$ cat config.mk
export PLATFORM = ihp-sg13g2
export DESIGN_NAME = num2str
export DESIGN_NICKNAME = d
export VERILOG_FILES = /design/src/rtl/num2str.sv
export SDC_FILE = /design/constraint.sdc
export NUM_CORES = 1
export LEC_CHECK = 0
export ABC_AREA = 1
export BUFFER_PORTS_ARGS = -buffer_cell sg13g2_buf_2
export CAP_MARGIN = 20
export CORE_ASPECT_RATIO = 0.8
export CORE_MARGIN = 22
export CORE_UTILIZATION = 60
export DETAILED_ROUTE_END_ITERATION = 12
export GPL_ROUTABILITY_DRIVEN = 0
export GPL_TIMING_DRIVEN = 0
export PLACE_DENSITY = 0.82
export SETUP_SLACK_MARGIN = 0.15
export SLEW_MARGIN = 40
export SYNTH_ARGS = -nofsm -noshare
export SYNTH_HDL_FRONTEND = slang
export SYNTH_SLANG_ARGS = --single-unit
$ cat constraint.sdc
create_clock -name Clk -period 1.9 [get_ports Clk]
set_input_delay 0.19 -clock Clk [delete_from_list [all_inputs] [get_ports Clk]]
set_output_delay 0.19 -clock Clk [all_outputs]
set_load 0.005 [all_outputs]
$ cat src/rtl/num2str.sv
// num2str: sequential number-to-ASCII formatter.
//
// Converts a 32-bit unsigned value into a null-terminated ASCII stream:
// one radix prefix character ('D', 'B' or 'H'), the digits most-significant
// first, then 8'h00. One character is produced per clock.
//
// Optional build macro: NUM2STR_STALL_EN adds the Ack input so the sink can
// stall the stream. Without it the sink must take one character per cycle.
//
// Handshake: Start is honoured only at a rising edge where Ready=1. Each
// character is presented with Valid=1 on str. With NUM2STR_STALL_EN, a
// character is consumed at a rising edge where Valid=1 and Ack=1, otherwise
// str/Valid hold. Ack is ignored while Valid=0. str is 8'h00 whenever Valid=0.
//
// Ports:
//   Clk       in   system clock, rising edge
//   Rst       in   asynchronous active-high reset
//   num       in   value to convert, sampled on an accepted Start
//   radix     in   00/11 decimal, 01 binary, 10 hex, sampled with num
//   Start     in   conversion request
//   str       out  ASCII character
//   Valid     out  str carries a character this cycle
//   dbg_state out  current FSM state encoding
//   Ready     out  idle, will accept Start
//   Ack       in   sink accepts str (NUM2STR_STALL_EN builds only)
module num2str #(
    parameter int DIG_DEPTH = 32
) (
    input  logic        Clk,
    input  logic        Rst,
    input  logic [31:0] num,
    input  logic [1:0]  radix,
    input  logic        Start,
    output logic [7:0]  str,
    output logic        Valid,
    output logic [2:0]  dbg_state,
    output logic        Ready
`ifdef NUM2STR_STALL_EN
    ,
    input  logic        Ack
`endif
);

    localparam int CW = $clog2(DIG_DEPTH + 1);
    localparam int AW = $clog2(DIG_DEPTH);

    typedef enum logic [2:0] {
        S_IDLE     = 3'd0,
        S_CONV     = 3'd1,
        S_DIV      = 3'd2,
        S_EMIT_PFX = 3'd3,
        S_EMIT_DIG = 3'd4,
        S_EMIT_NUL = 3'd5
    } state_t;

    state_t        state;
    logic [31:0]   q;        // work value; holds the running quotient in DIV
    logic [1:0]    r;        // latched radix
    logic [CW-1:0] cnt;      // digits stored in digbuf
    logic [4:0]    step;     // division step 0..31
    logic [3:0]    rem;      // partial remainder, always < 10
    logic [3:0]    digbuf [DIG_DEPTH];

    logic          advance;
    logic          is_dec;
    logic          is_hex;
    logic [7:0]    pfx_char;
    logic [7:0]    rd_char;
    logic [31:0]   q_shr;
    logic [3:0]    shr_dig;
    logic [4:0]    rem_sh;
    logic          rem_ge;
    logic [3:0]    rem_nx;
    logic [31:0]   q_div_nx;
    logic          push_en;
    logic [3:0]    push_dig;

`ifdef NUM2STR_STALL_EN
    assign advance = Ack;
`else
    assign advance = 1'b1;
`endif

    assign dbg_state = state;

    function automatic logic [7:0] to_ascii(input logic [3:0] d);
        if (d < 4'd10) return 8'h30 + {4'h0, d};
        else           return 8'h37 + {4'h0, d};
    endfunction

    always_comb begin
        is_dec   = (r == 2'b00) || (r == 2'b11);
        is_hex   = (r == 2'b10);
        pfx_char = is_dec ? 8'h44 : (is_hex ? 8'h48 : 8'h42);

        // Binary/hex: peel the low digit and shift it out.
        q_shr    = is_hex ? {4'h0, q[31:4]} : {1'b0, q[31:1]};
        shr_dig  = is_hex ? q[3:0] : {3'b000, q[0]};

        // One restoring-division step by 10: bring in the next dividend bit
        // (MSB of q), subtract 10 if it fits, shift the quotient bit into q.
        rem_sh   = {rem, q[31]};
        rem_ge   = (rem_sh >= 5'd10);
        rem_nx   = rem_ge ? 4'(rem_sh - 5'd10) : rem_sh[3:0];
        q_div_nx = {q[30:0], rem_ge};

        push_en  = ((state == S_CONV) && !is_dec) ||
                   ((state == S_DIV) && (step == 5'd31));
        push_dig = (state == S_DIV) ? rem_nx : shr_dig;

        // Digits come out in reverse order of production.
        rd_char  = to_ascii(digbuf[AW'(cnt - 1'b1)]);
    end

    // Digit storage needs no reset: cnt says which entries are meaningful.
    always_ff @(posedge Clk) begin
        if (push_en) digbuf[AW'(cnt)] <= push_dig;
    end

    always_ff @(posedge Clk or posedge Rst) begin
        if (Rst) begin
            state <= S_IDLE;
            Ready <= 1'b1;
            Valid <= 1'b0;
            str   <= 8'h00;
            cnt   <= '0;
            q     <= '0;
            r     <= 2'b00;
            step  <= '0;
            rem   <= '0;
        end else begin
            case (state)
                S_IDLE: begin
                    if (Start) begin
                        q     <= num;
                        r     <= radix;
                        cnt   <= '0;
                        Ready <= 1'b0;
                        state <= S_CONV;
                    end
                end

                S_CONV: begin
                    if (is_dec) begin
                        step  <= '0;
                        rem   <= '0;
                        state <= S_DIV;
                    end else begin
                        q   <= q_shr;
                        cnt <= cnt + 1'b1;
                        if (q_shr == 32'd0) begin
                            Valid <= 1'b1;
                            str   <= pfx_char;
                            state <= S_EMIT_PFX;
                        end
                    end
                end

                S_DIV: begin
                    q <= q_div_nx;
                    if (step == 5'd31) begin
                        // Remainder of this pass is the next digit; q now
                        // holds the quotient for the following pass.
                        cnt  <= cnt + 1'b1;
                        step <= '0;
                        rem  <= '0;
                        if (q_div_nx == 32'd0) begin
                            Valid <= 1'b1;
                            str   <= pfx_char;
                            state <= S_EMIT_PFX;
                        end
                    end else begin
                        step <= step + 5'd1;
                        rem  <= rem_nx;
                    end
                end

                S_EMIT_PFX: begin
                    if (advance) begin
                        str   <= rd_char;
                        cnt   <= cnt - 1'b1;
                        state <= S_EMIT_DIG;
                    end
                end

                S_EMIT_DIG: begin
                    if (advance) begin
                        if (cnt == '0) begin
                            str   <= 8'h00;
                            state <= S_EMIT_NUL;
                        end else begin
                            str <= rd_char;
                            cnt <= cnt - 1'b1;
                        end
                    end
                end

                S_EMIT_NUL: begin
                    if (advance) begin
                        Valid <= 1'b0;
                        str   <= 8'h00;
                        Ready <= 1'b1;
                        state <= S_IDLE;
                    end
                end

                default: begin
                    Valid <= 1'b0;
                    str   <= 8'h00;
                    Ready <= 1'b1;
                    state <= S_IDLE;
                end
            endcase
        end
    end

endmodule

# Yosys cells after proc, flatten, opt, wreduce, memory -nomap -nowiden
# Memory sizes are Yosys's and may differ from the RTL's.
# Cells that the tools add are included.
[totals]
ff_bits = 62
ramBits = 128
inputBits = 37
n_memories = 1
[classes]
addsub = 6
magnitude_cmp = 2
eq_ne = 16
n_mux = 43
n_bitwise = 3
reduce_logical = 23
[mem_list]
columns = ["name", "words", "word_bits", "read_ports", "rd_clocked_by_memory_dff", "wr", "line_no", "rtl"]
rows = [
  ["digbuf", 32, 4, 1, 0, 1, "62", "logic [3:0] digbuf [DIG_DEPTH];"],
]
[ops]
columns = ["operator", "n"]
rows = [
  ["$pmux W32 S3", 1],
  ["$logic_not A32 Y1", 2],
  ["$mux W32", 2],
  ["$mux W8", 5],
  ["$pmux W8 S5", 1],
  ["$mux W31", 1],
  ["$pmux W6 S5", 1],
  ["$mux W4", 7],
  ["$mux W6", 4],
  ["$reduce_and A5 Y1", 4],
  ["$mux W3", 6],
  ["$pmux W3 S5", 1],
  ["$add A6 B4 Y7 const A", 2],
  ["$mux W5", 2],
  ["$ne A2 B2 Y1 const B", 5],
  ["$pmux W5 S2", 1],
  ["$pmux W4 S2", 1],
  ["$mux W1", 7],
  ["$mux W7", 1],
  ["$add A6 B1 Y6 const B", 1],
  ["$eq A3 B2 Y1 const B", 2],
  ["$logic_not A6 Y1", 1],
  ["$ne A2 B1 Y1 const B", 3],
  ["$reduce_and A2 Y1", 3],
  ["24 further kinds", 29],
]

# Logic depth before layout (Yosys ltp)
# Gate-level depths: netlist of the first run.
[logic_depth]
depth_word = 7
depth_mapped = 18

# Worst setup path before layout of the first run
# No wires, ideal clock.
[synth_path]
path_type = "flip-flop to flip-flop"
start = "register cnt[0]"
end = "register str[1]"
t_arrival_ps = 1255
required_time_ps = 1780
path_slack_ps = 524
stages_incl_launch_ff = 16
path_buffers = 4
period_less_slack_ps = 1376
cell_sequence = "dfrbpq_1 -> buf_8 -> nor2_2 -> buf_8 -> xnor2_1 -> buf_8 -> inv_8 -> buf_16 -> nand2_1 -> nand3_1 -> nor2b_1 -> nor2_2 -> nand3_1 -> nand2_1 -> nand2_2 -> a21oi_2"
[synth_via]
elab_chain_len = 6
[synth_lines]
columns = ["element", "line_no", "rtl"]
rows = [
  ["start: declaration", "59", "logic [CW-1:0] cnt;"],
  ["start signal: assignment", "150", "cnt <= cnt + 1'b1;"],
  ["start signal: assignment", "164", "cnt <= cnt + 1'b1;"],
  ["start signal: assignment", "181", "cnt <= cnt - 1'b1;"],
  ["$sub A6 B1 Y6", "n/a", ""],
  ["$mem_v2 Z32 W4", "n/a", ""],
  ["$add A6 B4 Y7, or another cell as far along", "88", "else return 8'h37 + {4'h0, d};"],
  ["$mux W7", "87", "if (d < 4'd10) return 8'h30 + {4'h0, d};"],
  ["$mux W8", "188", "if (cnt == '0) begin"],
  ["$pmux W8 S5 (*)", "132", "case (state)"],
  ["end signal: assignment", "153", "str <= pfx_char;"],
  ["end signal: assignment", "180", "str <= rd_char;"],
  ["end signal: assignment", "192", "str <= rd_char;"],
  ["end: declaration", "34", "output logic [7:0] str,"],
]
# Every way passes the cells marked *; elsewhere a longest branch is shown, timed or not.
# A chain may end at the register's enable or synchronous reset.

# Worst setup path in the final report of the first run
[layout_path]
start = "register cnt[0]"
end = "register str[6]"
# Same word-level chain as after synthesis.

==> flow_summary.json, run 1 <==
{
  "status": "finished, violations left",
  "violations": "fanout limit",
  "cts_buffer_depth": 3,
  "critPathBufInv": 9,
  "place_ws_ns": -0.5249,
  "crit_fanout": 8,
  "ys_types": 34,
  "fin_crit_sh_pct": 95.27,
  "clock_latency_ns": 0.38,
  "synth_area_per_cell_um2": 14.17,
  "arrival_ns": 2.07,
  "synth_seq_cells": 188,
  "die_h_um": 202.5,
  "drt-wirelength-per-cell_um": 27.41,
  "finalSetupTns_ns": 0,
  "fin_worst_skew_ns": 0.02017,
  "ys.warnings.count": 1,
  "final_nets": 1697,
  "grt_antenna_before_repair": 0,
  "die-area_um2": 49010,
  "drive_gt1_share_pct": 17.09,
  "tightest_slew_ns": 0.5570,
  "path_delay_family": "simple AND/OR/NAND/NOR gates",
  "diodes": 0,
  "start_util_pct": 61.45,
  "final_core_util_pct": 75.30,
  "core_area_um2": 30650,
  "r2r_slack_ns": 0.09,
  "netlist_area_um2": 18830,
  "maxSlewHeadroom_pct": 77.78,
  "path_class": "flip-flop to flip-flop",
  "drc": 0,
  "hold_viol_final": 0,
  "cts_sinks": 188,
  "grt-ovfl-total": 0,
  "crit_path_start_kind": "flip-flop",
  "cts_inserted_buffers": 49,
  "worstRegToRegCells": 19,
  "setup_viol": 0,
  "crit_cells": 19,
  "clockRootBuffer": "buf_8",
  "dp_hpwl_mm": 33.41,
  "seq_area_frac_synth_pct": 48.90,
  "drv_cap": 0,
  "drt-total-wl_mm": 45.56,
  "dominantRegCellSynth": "dfrbpq_1",
  "num_tap_cells": 0,
  "grt_usage_pct": 12.07,
  "mostFrequentLayoutCells": "423 x nand2_1, 231 x o21ai_1, 186 x dfrbpq_1",
  "die_w_um": 242.1,
  "path_cells": "buf_8, nor2_2, buf_8, buf_16, xnor2_1, buf_8, inv_8, buf_16, buf_16, buf_16, nand2_2, nand3_1, nor2b_2, nor2_2, buf_8, nand3_1, nand2_1, nand2_1, nand2_1",
  "peakVddDrop_mv": 10.82,
  "fin_hold_ws_ns": 0.06369,
  "grt_pass1_vias": 9941,
  "htreeDepth": 5,
  "leakagePower_nw": 619.8,
  "rows": 41,
  "io-pin-count": 50,
  "netlist_instances": 1329,
  "worstSetupEndpointType": "flip-flop",
  "crit_slowest_cell": "dfrbpq_2",
  "final_common_cell": "nand2_1",
  "stdcell_area_um2": 23080,
  "detailedRoute.firstPassIterationCount": 5,
  "numPortBuffers": 48,
  "drt_iter0_drc": 755,
  "crit_path_max_incr_delay_ns": 0.19,
  "required_ns": 2.16,
  "viasPerCell": 6.100,
  "grt_pass1_wl_mm": 68.92,
  "cts_tree": "built",
  "hold_path_depth": 3,
  "cts.clk_slew.worst_paths_ns": 0.03,
  "setup_ws_ns": 0.08987,
  "rsz0062_at_grt": "true",
  "hp-class": "primary input to flip-flop",
  "ant_nets": 0,
  "area_delta_synth_final_pct": 22.54,
  "grt_max_degree": 17,
  "vias": 10140,
  "fin_crit_ns": 1.810,
  "drv_fanout": 1,
  "postPlaceCellArea_um2": 20670,
  "max_clock_freq_mhz": 552.4,
  "finalMaxSlewViolations": 0,
  "power.density_nw_per_um2": 523.4
}
[where the power goes]
group	total [mW]	switching, mW	internal (mW)
sequential	6.04	0.212	5.83
clock	3.75	1.24	2.51
combinational	2.29	1.51	0.780
[through the flow]
step | cells | total power, mW
floorplan | 1456 | 7.269
global placement | 1504 | 7.848
detailed placement | 1570 | 8.031
CTS | 1646 | 11.88
global route | 1662 | 12.45
finish | 1662 | 12.08
[cells in the mapped netlist (7+ instances only)]
library cell,count,area [um2]
a21oi_1,28,254.0
a22oi_1,13,141.0
buf_1,27,196.0
buf_2,19,172.4
buf_4,18,261.3
buf_8,10,235.9
dfrbpq_1,188,9210
inv_1,72,391.9
nand2_1,435,3157
nand2_2,42,457.2
nand2b_1,9,81.65
nand3_1,78,707.6
nor2_1,79,573.4
nor2b_1,7,63.50
nor3_1,21,190.5
nor4_1,7,76.20
o21ai_1,231,2096
[area by class of cell]
class / instances / area, um2
clock buffer: 49 / 1504
buffer: 75 / 934.4
tie: 129 / 936.2
multi-input combinational: 983 / 8326
sequential: 188 / 9214
clock inverter: 4 / 21.77
fill: 1413 / 7570
timing repair buffer: 153 / 1655
inverter: 81 / 488.1
[worst paths after layout]
| check | start | to |
|---|---|---|
| worst max register to register | cnt[0] | str[6] |
| worst max-delay path | cnt[0] | str[6] |
| worst min-delay path | Start | Ready |
| max in group asynchronous | Rst | q[0] |
| min in group asynchronous | Rst | q[26] |
| worst min register to register | digbuf[3][2] | digbuf[3][2] |
[registers in the layout, indices dropped and copies added, names as in the netlist, 2 cells and up]
signal,cells
r,2
rem,4
q,32
step,5
digbuf,128
str,6
dbg_state,3
cnt,6
[what timing repair did]
action                     in CTS  in global routing
gates resized for setup        70                 45
hold buffers                    2                  1
hold endpoints to repair        2                  1
gates cloned                    0                  0
setup endpoints to repair     119                122
pin swaps                      13                 21
setup buffers                  21                 14
[cell families (layout without fill, tap and decap cells)]
family	count (synthesis)	after routing	share of synthesized area (%)
muxes	1	1	0.09634
buffers and inverters	156	362	7.418
AOI/OAI and AO/OA	277	277	13.58
other	2	129	0.07707
DFF	188	188	48.90
and+or+nand+nor	700	700	29.54
xor gates and xnor gates	5	5	0.3854
[tightest hold or removal path, delay by kind of cell]
kind	cells	cell delay [ns]
AO/OA/AOI/OAI	1	0.06
buffers and inverters	1	0.07
AND/OR/NAND/NOR	1	0.09
[layer usage]
layer	global-route usage [%]	wire, um	up-vias
Metal3	21.57	21740	506
Metal2	26.51	20550	4568
Metal1	-	-	5021
Metal4	0.3519	2755	44
Metal5	0.2825	517	-
No activity file was read; power rests on OpenSTA's default activity.
==> inputs of run 2 (changes only) <==
==> constraint.sdc (replaced) <==
create_clock -name Clk -period 2.3 [get_ports Clk]
set_input_delay 0.23 -clock Clk [delete_from_list [all_inputs] [get_ports Clk]]
set_output_delay 0.23 -clock Clk [all_outputs]
set_load 0.005 [all_outputs]
==> run 2 against run 1 <==
  * The run still ends with fanout limit unresolved
  * Design area is 3.4% lower
  * Clock skew rose by 0.0015 ns
  * Utilization fell by 2.6 points
  * Global-route usage is 0.24 points lower
  * Sequential cell count is the same
  * Critical endpoint unchanged
  * Highest routed layer unchanged
  * Clock power down 17%
  * Sequential power shrank 17%
  * Worst setup slack gained 0.17 ns
  * Combinational power down 25%
==> flow_summary.json, run 2 (synthesis gave the netlist of run 1 again) <==
{
  "numPortBuffers": 48,
  "htreeDepth": 5,
  "finalSetupTns_ns": 0,
  "area_delta_synth_final_pct": 18.35,
  "die-area_um2": 49010,
  "cts_tree": "built",
  "drive_gt1_share_pct": 13.52,
  "sw_frac_of_total_pct": 24.53,
  "fin_crit_sh_pct": 88.65,
  "die_h_um": 202.5,
  "top_register": "digbuf",
  "largestRegisters": "digbuf (128), q (32)",
  "io-pin-count": 50,
  "grt_usage_pct": 11.83,
  "drt-wirelength-per-cell_um": 27.11,
  "intPower_mw": 7.396,
  "ant_nets": 0,
  "crit_fanout": 8,
  "rows": 41,
  "p_sw_mw": 2.404,
  "reg2reg_to": "str[6]",
  "cts.clk_slew.worst_paths_ns": 0.03,
  "peakVddDrop_mv": 10.43,
  "detailedRoute.firstPassIterationCount": 4,
  "cpMostUsedCell": "nand2_1",
  "leakagePower_nw": 642.4,
  "drt-total-wl_mm": 44.11,
  "path_class": "flip-flop to flip-flop",
  "max_clock_freq_mhz": 490.4,
  "crit_path_max_incr_delay_ns": 0.18,
  "drc": 0,
  "finalMaxSlewViolations": 0,
  "grt_max_degree": 17,
  "maxSlewHeadroom_pct": 77.02,
  "required_ns": 2.57,
  "grt-ovfl-total": 0,
  "grt_pass1_wl_mm": 67.55,
  "mostFrequentLayoutCells": "432 x nand2_1, 231 x o21ai_1, 188 x dfrbpq_1",
  "clock_latency_ns": 0.39,
  "violations": "fanout limit",
  "cts_buffer_depth": 3,
  "cts_inserted_buffers": 49,
  "holdPathEnd": "q[31]",
  "start_util_pct": 61.45,
  "multi_input_area_um2": 8228,
  "core_area_um2": 30650,
  "drt_iter0_drc": 679,
  "postPlaceCellArea_um2": 20670,
  "pwr-share-comb_pct": 17.5,
  "rsz0062_at_grt": "true",
  "fill_cells": 1511,
  "tightest_slew_ns": 0.5762,
  "grt_pass1_vias": 9805,
  "arrival_ns": 2.30,
  "r2r_slack_ns": 0.26,
  "crit_slowest_cell": "dfrbpq_1",
  "drv_fanout": 1,
  "setup_viol": 0,
  "num_tap_cells": 0,
  "viasPerCell": 6.074,
  "path_cells": "buf_8, nor2_2, buf_8, buf_4, nand2_2, xnor2_1, buf_4, buf_2, inv_4, buf_1, nand3_1, nand2_1, nor2b_1, nor2_2, buf_2, nand3_1, nand2_1, nand2_1, nand2_1",
  "dp_hpwl_mm": 33.41,
  "r2r-start": "cnt[0]",
  "largest_reg_flops": 128,
  "final_common_cell": "nand2_1",
  "worstRegToRegCells": 19,
  "final_nets": 1662,
  "hold_viol_final": 0,
  "worstSetupEndpointType": "flip-flop",
  "grt_antenna_before_repair": 0,
  "status": "finished, violations left",
  "power.density_nw_per_um2": 439.7,
  "cts_sinks": 188,
  "register_area_um2": 9210,
  "seqPwrFrac_pct": 50.9,
  "clockRootBuffer": "buf_8",
  "p_clk_share_pct": 31.6,
  "hold_path_depth": 3,
  "drv_cap": 0,
  "diodes": 0,
  "stdcell_area_um2": 22290,
  "hp-start": "num[31]",
  "vias": 9883,
  "crit_path_start_kind": "flip-flop",
  "die_w_um": 242.1,
  "hp-class": "primary input to flip-flop",
  "fin_crit_ns": 2.039,
  "fin_worst_skew_ns": 0.02166
}
==> run 2: cell count changes in the layout (fill, tap and decap cells not counted), moves of 5 or more <==
cell,change
buf_1,+5
buf_2,-13
buf_4,-10
buf_8,-13
nand2_1,+9
nand2_2,-9
nor2_1,+5
nor2_2,-5
==> run 2: cell type report <==
| class | instances | share of cell area, % |
|---|---|---|
| multi-input combinational | 983 | 36.91 |
| clock inverter | 4 | 0.09768 |
| timing repair buffer | 118 | 4.453 |
| clock buffer | 49 | 6.748 |
| sequential | 188 | 41.32 |
| buffer | 75 | 4.086 |
| tie | 129 | 4.200 |
| inverter | 81 | 2.182 |
==> run 2: power groups by stage <==
stage	Sequential [mW]	Combinational (mW)	Clock (mW)
2_1_floorplan	4.96	1.05	0
4_1_cts	4.98	1.64	3.10
3_3_place_gp	5.01	1.47	0
5_1_grt	5.01	1.85	3.24
6_report	4.99	1.71	3.10
3_5_place_dp	5.01	1.62	0
==> run 2: critical path: cells and delay by family, from the launching register on <==
family	cells	cell delay (ns)
buffers and inverters	8	0.90
and+or+nand+nor	10	0.73
DFF	1	0.18
xor gates and xnor gates	1	0.11
==> run 2: worst max path at each step <==
stage                      start     end  slack (ns)  cells past startpoint
after floorplan              Rst   Ready        0.81                      1
after CTS                 cnt[0]  str[6]        0.15                     19
after global routing      cnt[1]  str[6]        0.13                     19
final                     cnt[0]  str[6]        0.26                     19
after global placement       Rst   q[18]        0.32                      2
after detailed placement  cnt[0]  str[3]       -0.12                     18
==> run 2: stage by stage <==
| step | total power [mW] | utilization (%) | cells | hold WS, ns | setup WS [ns] |
|---|---|---|---|---|---|
| after floorplan | 6.005 | - | 1456 | 0.2679 | 0.8095 |
| after global placement | 6.483 | 65.88 | 1504 | 0.2767 | 0.3197 |
| after detailed placement | 6.634 | 67.44 | 1570 | 0.2815 | -0.1249 |
| after CTS | 9.722 | 72.48 | 1624 | 0.02557 | 0.1504 |
| after global routing | 10.10 | 72.73 | 1627 | 0.02254 | 0.1273 |
| final | 9.800 | 72.73 | 1627 | 0.07694 | 0.2610 |
==> run 2: layer usage <==
layer   wire [um]  global-route usage (%)  share of wire, %
Metal5        149                 0.04945              0.34
Metal2      20310                   26.00                46
Metal4       1954                  0.1672               4.4
Metal3      21700                   21.48                49
==> run 2: repair_timing <==
item / CTS / global route
pin swaps: 2 / 2
setup endpoints to repair: 6 / 48
endpoints found under the hold margin: 0 / 2
setup buffers: 1 / 0
hold buffers: 0 / 2
gates resized for setup: 5 / 11
==> inputs of run 3 (changes only) <==
==> constraint.sdc (replaced) <==
create_clock -name Clk -period 2.4 [get_ports Clk]
set_input_delay 0.24 -clock Clk [delete_from_list [all_inputs] [get_ports Clk]]
set_output_delay 0.24 -clock Clk [all_outputs]
set_load 0.005 [all_outputs]
==> run 3 against run 2 <==
  * Power is 4.4% lower
  * Design area is 0.29% lower
  * Sequential cell count stayed put
  * Cell count is 0.12% lower
  * Critical endpoint unchanged
  * Worst setup slack worse by 0.031 ns
  * Sequential power is 4.2% lower
  * Fmax is 6.1% lower
  * Global-route usage hardly changed
  * The run still ends with fanout limit unresolved
  * Largest cell class unchanged
  * Clock power is 4% lower
  * Critical path type unchanged
  * Sequential share of layout area is 0.12 points higher
  * Non-clock buffer count is 2 lower
  * Highest routed layer unchanged
  * First-iteration DRC count is 8.5% higher
==> flow_summary.json, run 3 (synthesis gave the netlist of run 1 again) <==
{
  "status": "finished, violations left",
  "violations": "fanout limit",
  "diodes": 0,
  "num_tap_cells": 0,
  "drt_iter0_drc": 737,
  "grt_antenna_before_repair": 0,
  "core_area_um2": 30650,
  "grt_pass1_wl_mm": 67.54,
  "intPower_mw": 7.080,
  "crit_slowest_cell": "nand2_1",
  "fin_crit_sh_pct": 90.43,
  "htreeDepth": 5,
  "cts_inserted_buffers": 49,
  "hp-class": "primary input to flip-flop",
  "top_register": "digbuf",
  "numPortBuffers": 48,
  "setup_viol": 0,
  "cts_tree": "built",
  "crit_fanout": 8,
  "detailedRoute.firstPassIterationCount": 6,
  "cts_sinks": 188,
  "fill_cells": 1512,
  "crit_path_max_incr_delay_ns": 0.42,
  "seqPwrFrac_pct": 51.0,
  "largestRegisters": "digbuf (128), q (32)",
  "final_common_cell": "nand2_1",
  "largest_reg_flops": 128,
  "drv_cap": 0,
  "hp-start": "radix[1]",
  "finalSetupTns_ns": 0,
  "fin_crit_ns": 2.170,
  "io-pin-count": 50,
  "grt_pass1_vias": 9795,
  "vias": 9879,
  "power.density_nw_per_um2": 421.6,
  "register_area_um2": 9210,
  "worstSetupStartpoint": "cnt[0]",
  "mostFrequentLayoutCells": "435 x nand2_1, 231 x o21ai_1, 188 x dfrbpq_1",
  "ant_nets": 0,
  "drive_gt1_share_pct": 13.11,
  "hold_viol_final": 0,
  "clock_latency_ns": 0.39,
  "cts.clk_slew.worst_paths_ns": 0.03,
  "leakagePower_nw": 645.8,
  "rows": 41,
  "grt-ovfl-total": 0,
  "start_util_pct": 61.45,
  "grt_usage_pct": 11.82,
  "required_ns": 2.67,
  "drt-total-wl_mm": 44.04,
  "path_class": "flip-flop to flip-flop",
  "max_clock_freq_mhz": 460.7,
  "path_delay_family": "simple AND/OR/NAND/NOR gates",
  "p_sw_mw": 2.288,
  "dp_hpwl_mm": 33.41,
  "setup_ws_ns": 0.2296,
  "fin_worst_skew_ns": 0.02626,
  "viasPerCell": 6.079,
  "drt-wirelength-per-cell_um": 27.10,
  "peakVddDrop_mv": 10.01,
  "rsz0062_at_grt": "false",
  "final_nets": 1660,
  "die-area_um2": 49010,
  "die_w_um": 242.1,
  "maxSlewHeadroom_pct": 77.03,
  "critPathBufInv": 4,
  "arrival_ns": 2.44,
  "crit_path_start_kind": "flip-flop",
  "worstSetupEndpointType": "flip-flop",
  "clockRootBuffer": "buf_8",
  "die_h_um": 202.5,
  "pwr-share-comb_pct": 17.3,
  "r2r-start": "cnt[0]",
  "grt_max_degree": 17,
  "drc": 0,
  "sw_frac_of_total_pct": 24.42,
  "path_cells": "buf_8, buf_4, buf_1, nand2_1, o21ai_1, nor2_1, nand2_1, nand3_1, nand2_1, nor2b_1, nor2_2, buf_2, nand3_1, nand2_1, nand2_1, nand2_1",
  "finalMaxSlewViolations": 0,
  "cpMostUsedCell": "nand2_1",
  "tightest_slew_ns": 0.5761,
  "multi_input_area_um2": 8212,
  "cts_buffer_depth": 3,
  "cts_hold_buffers": 0,
  "area_delta_synth_final_pct": 18.01,
  "p_clk_share_pct": 31.7,
  "drv_fanout": 1,
  "place_ws_ns": -0.02491
}
[run 3: metrics by stage]
| stage | power (mW) | util, % | hold slack, ns | instance area [um2] | std cells |
|---|---|---|---|---|---|
| after floorplan | 5.754 | - | 0.2679 | 19760 | 1456 |
| after global placement | 6.213 | 65.88 | 0.2767 | 20190 | 1504 |
| after detailed placement | 6.358 | 67.44 | 0.2815 | 20670 | 1570 |
| after CTS | 9.314 | 72.44 | 0.03557 | 22200 | 1623 |
| after global routing | 9.662 | 72.51 | 0.0006909 | 22220 | 1625 |
| final | 9.369 | 72.51 | 0.05044 | 22220 | 1625 |
[run 3: final timing paths]
path | to | slack (ns) | cells after the start
worst min-delay path | r[1] | 0.05 | 2
max in group asynchronous | q[0] | 1.65 | 5
worst min register to register | digbuf[16][3] | 0.29 | 2
worst max register to register | str[6] | 0.23 | 16
worst max-delay path | str[6] | 0.23 | 16
min in group asynchronous | q[26] | 0.34 | 3
[run 3: per-layer routing]
metal | vias up | routed length (um) | track usage, %
Metal5 | - | 195 | 0.04945
Metal4 | 24 | 2490 | 0.1672
Metal3 | 446 | 21710 | 21.48
Metal2 | 4459 | 19640 | 25.98
Metal1 | 4950 | - | -
[run 3: what timing repair did]
action | 4_1_cts | 5_1_grt
gates resized for setup | 3 | 4
setup buffers | 0 | 1
pin swaps | 0 | 2
endpoints found under the setup margin | 6 | 6
[run 3: area by class of cell]
| class | instances | share of cell area (%) |
|---|---|---|
| timing repair buffer | 116 | 4.245 |
| buffer | 75 | 4.098 |
| tie | 129 | 4.213 |
| clock buffer | 49 | 6.768 |
| inverter | 81 | 2.188 |
| multi-input combinational | 983 | 36.95 |
| clock inverter | 4 | 0.09797 |
| sequential | 188 | 41.44 |
[run 3: power by group through the flow]
stage / Combinational, mW / Clock, mW / Sequential [mW]
after floorplan: 1.00 / 0 / 4.75
after global placement: 1.41 / 0 / 4.80
after detailed placement: 1.56 / 0 / 4.80
after CTS: 1.57 / 2.97 / 4.77
after global routing: 1.76 / 3.10 / 4.80
final: 1.62 / 2.97 / 4.78
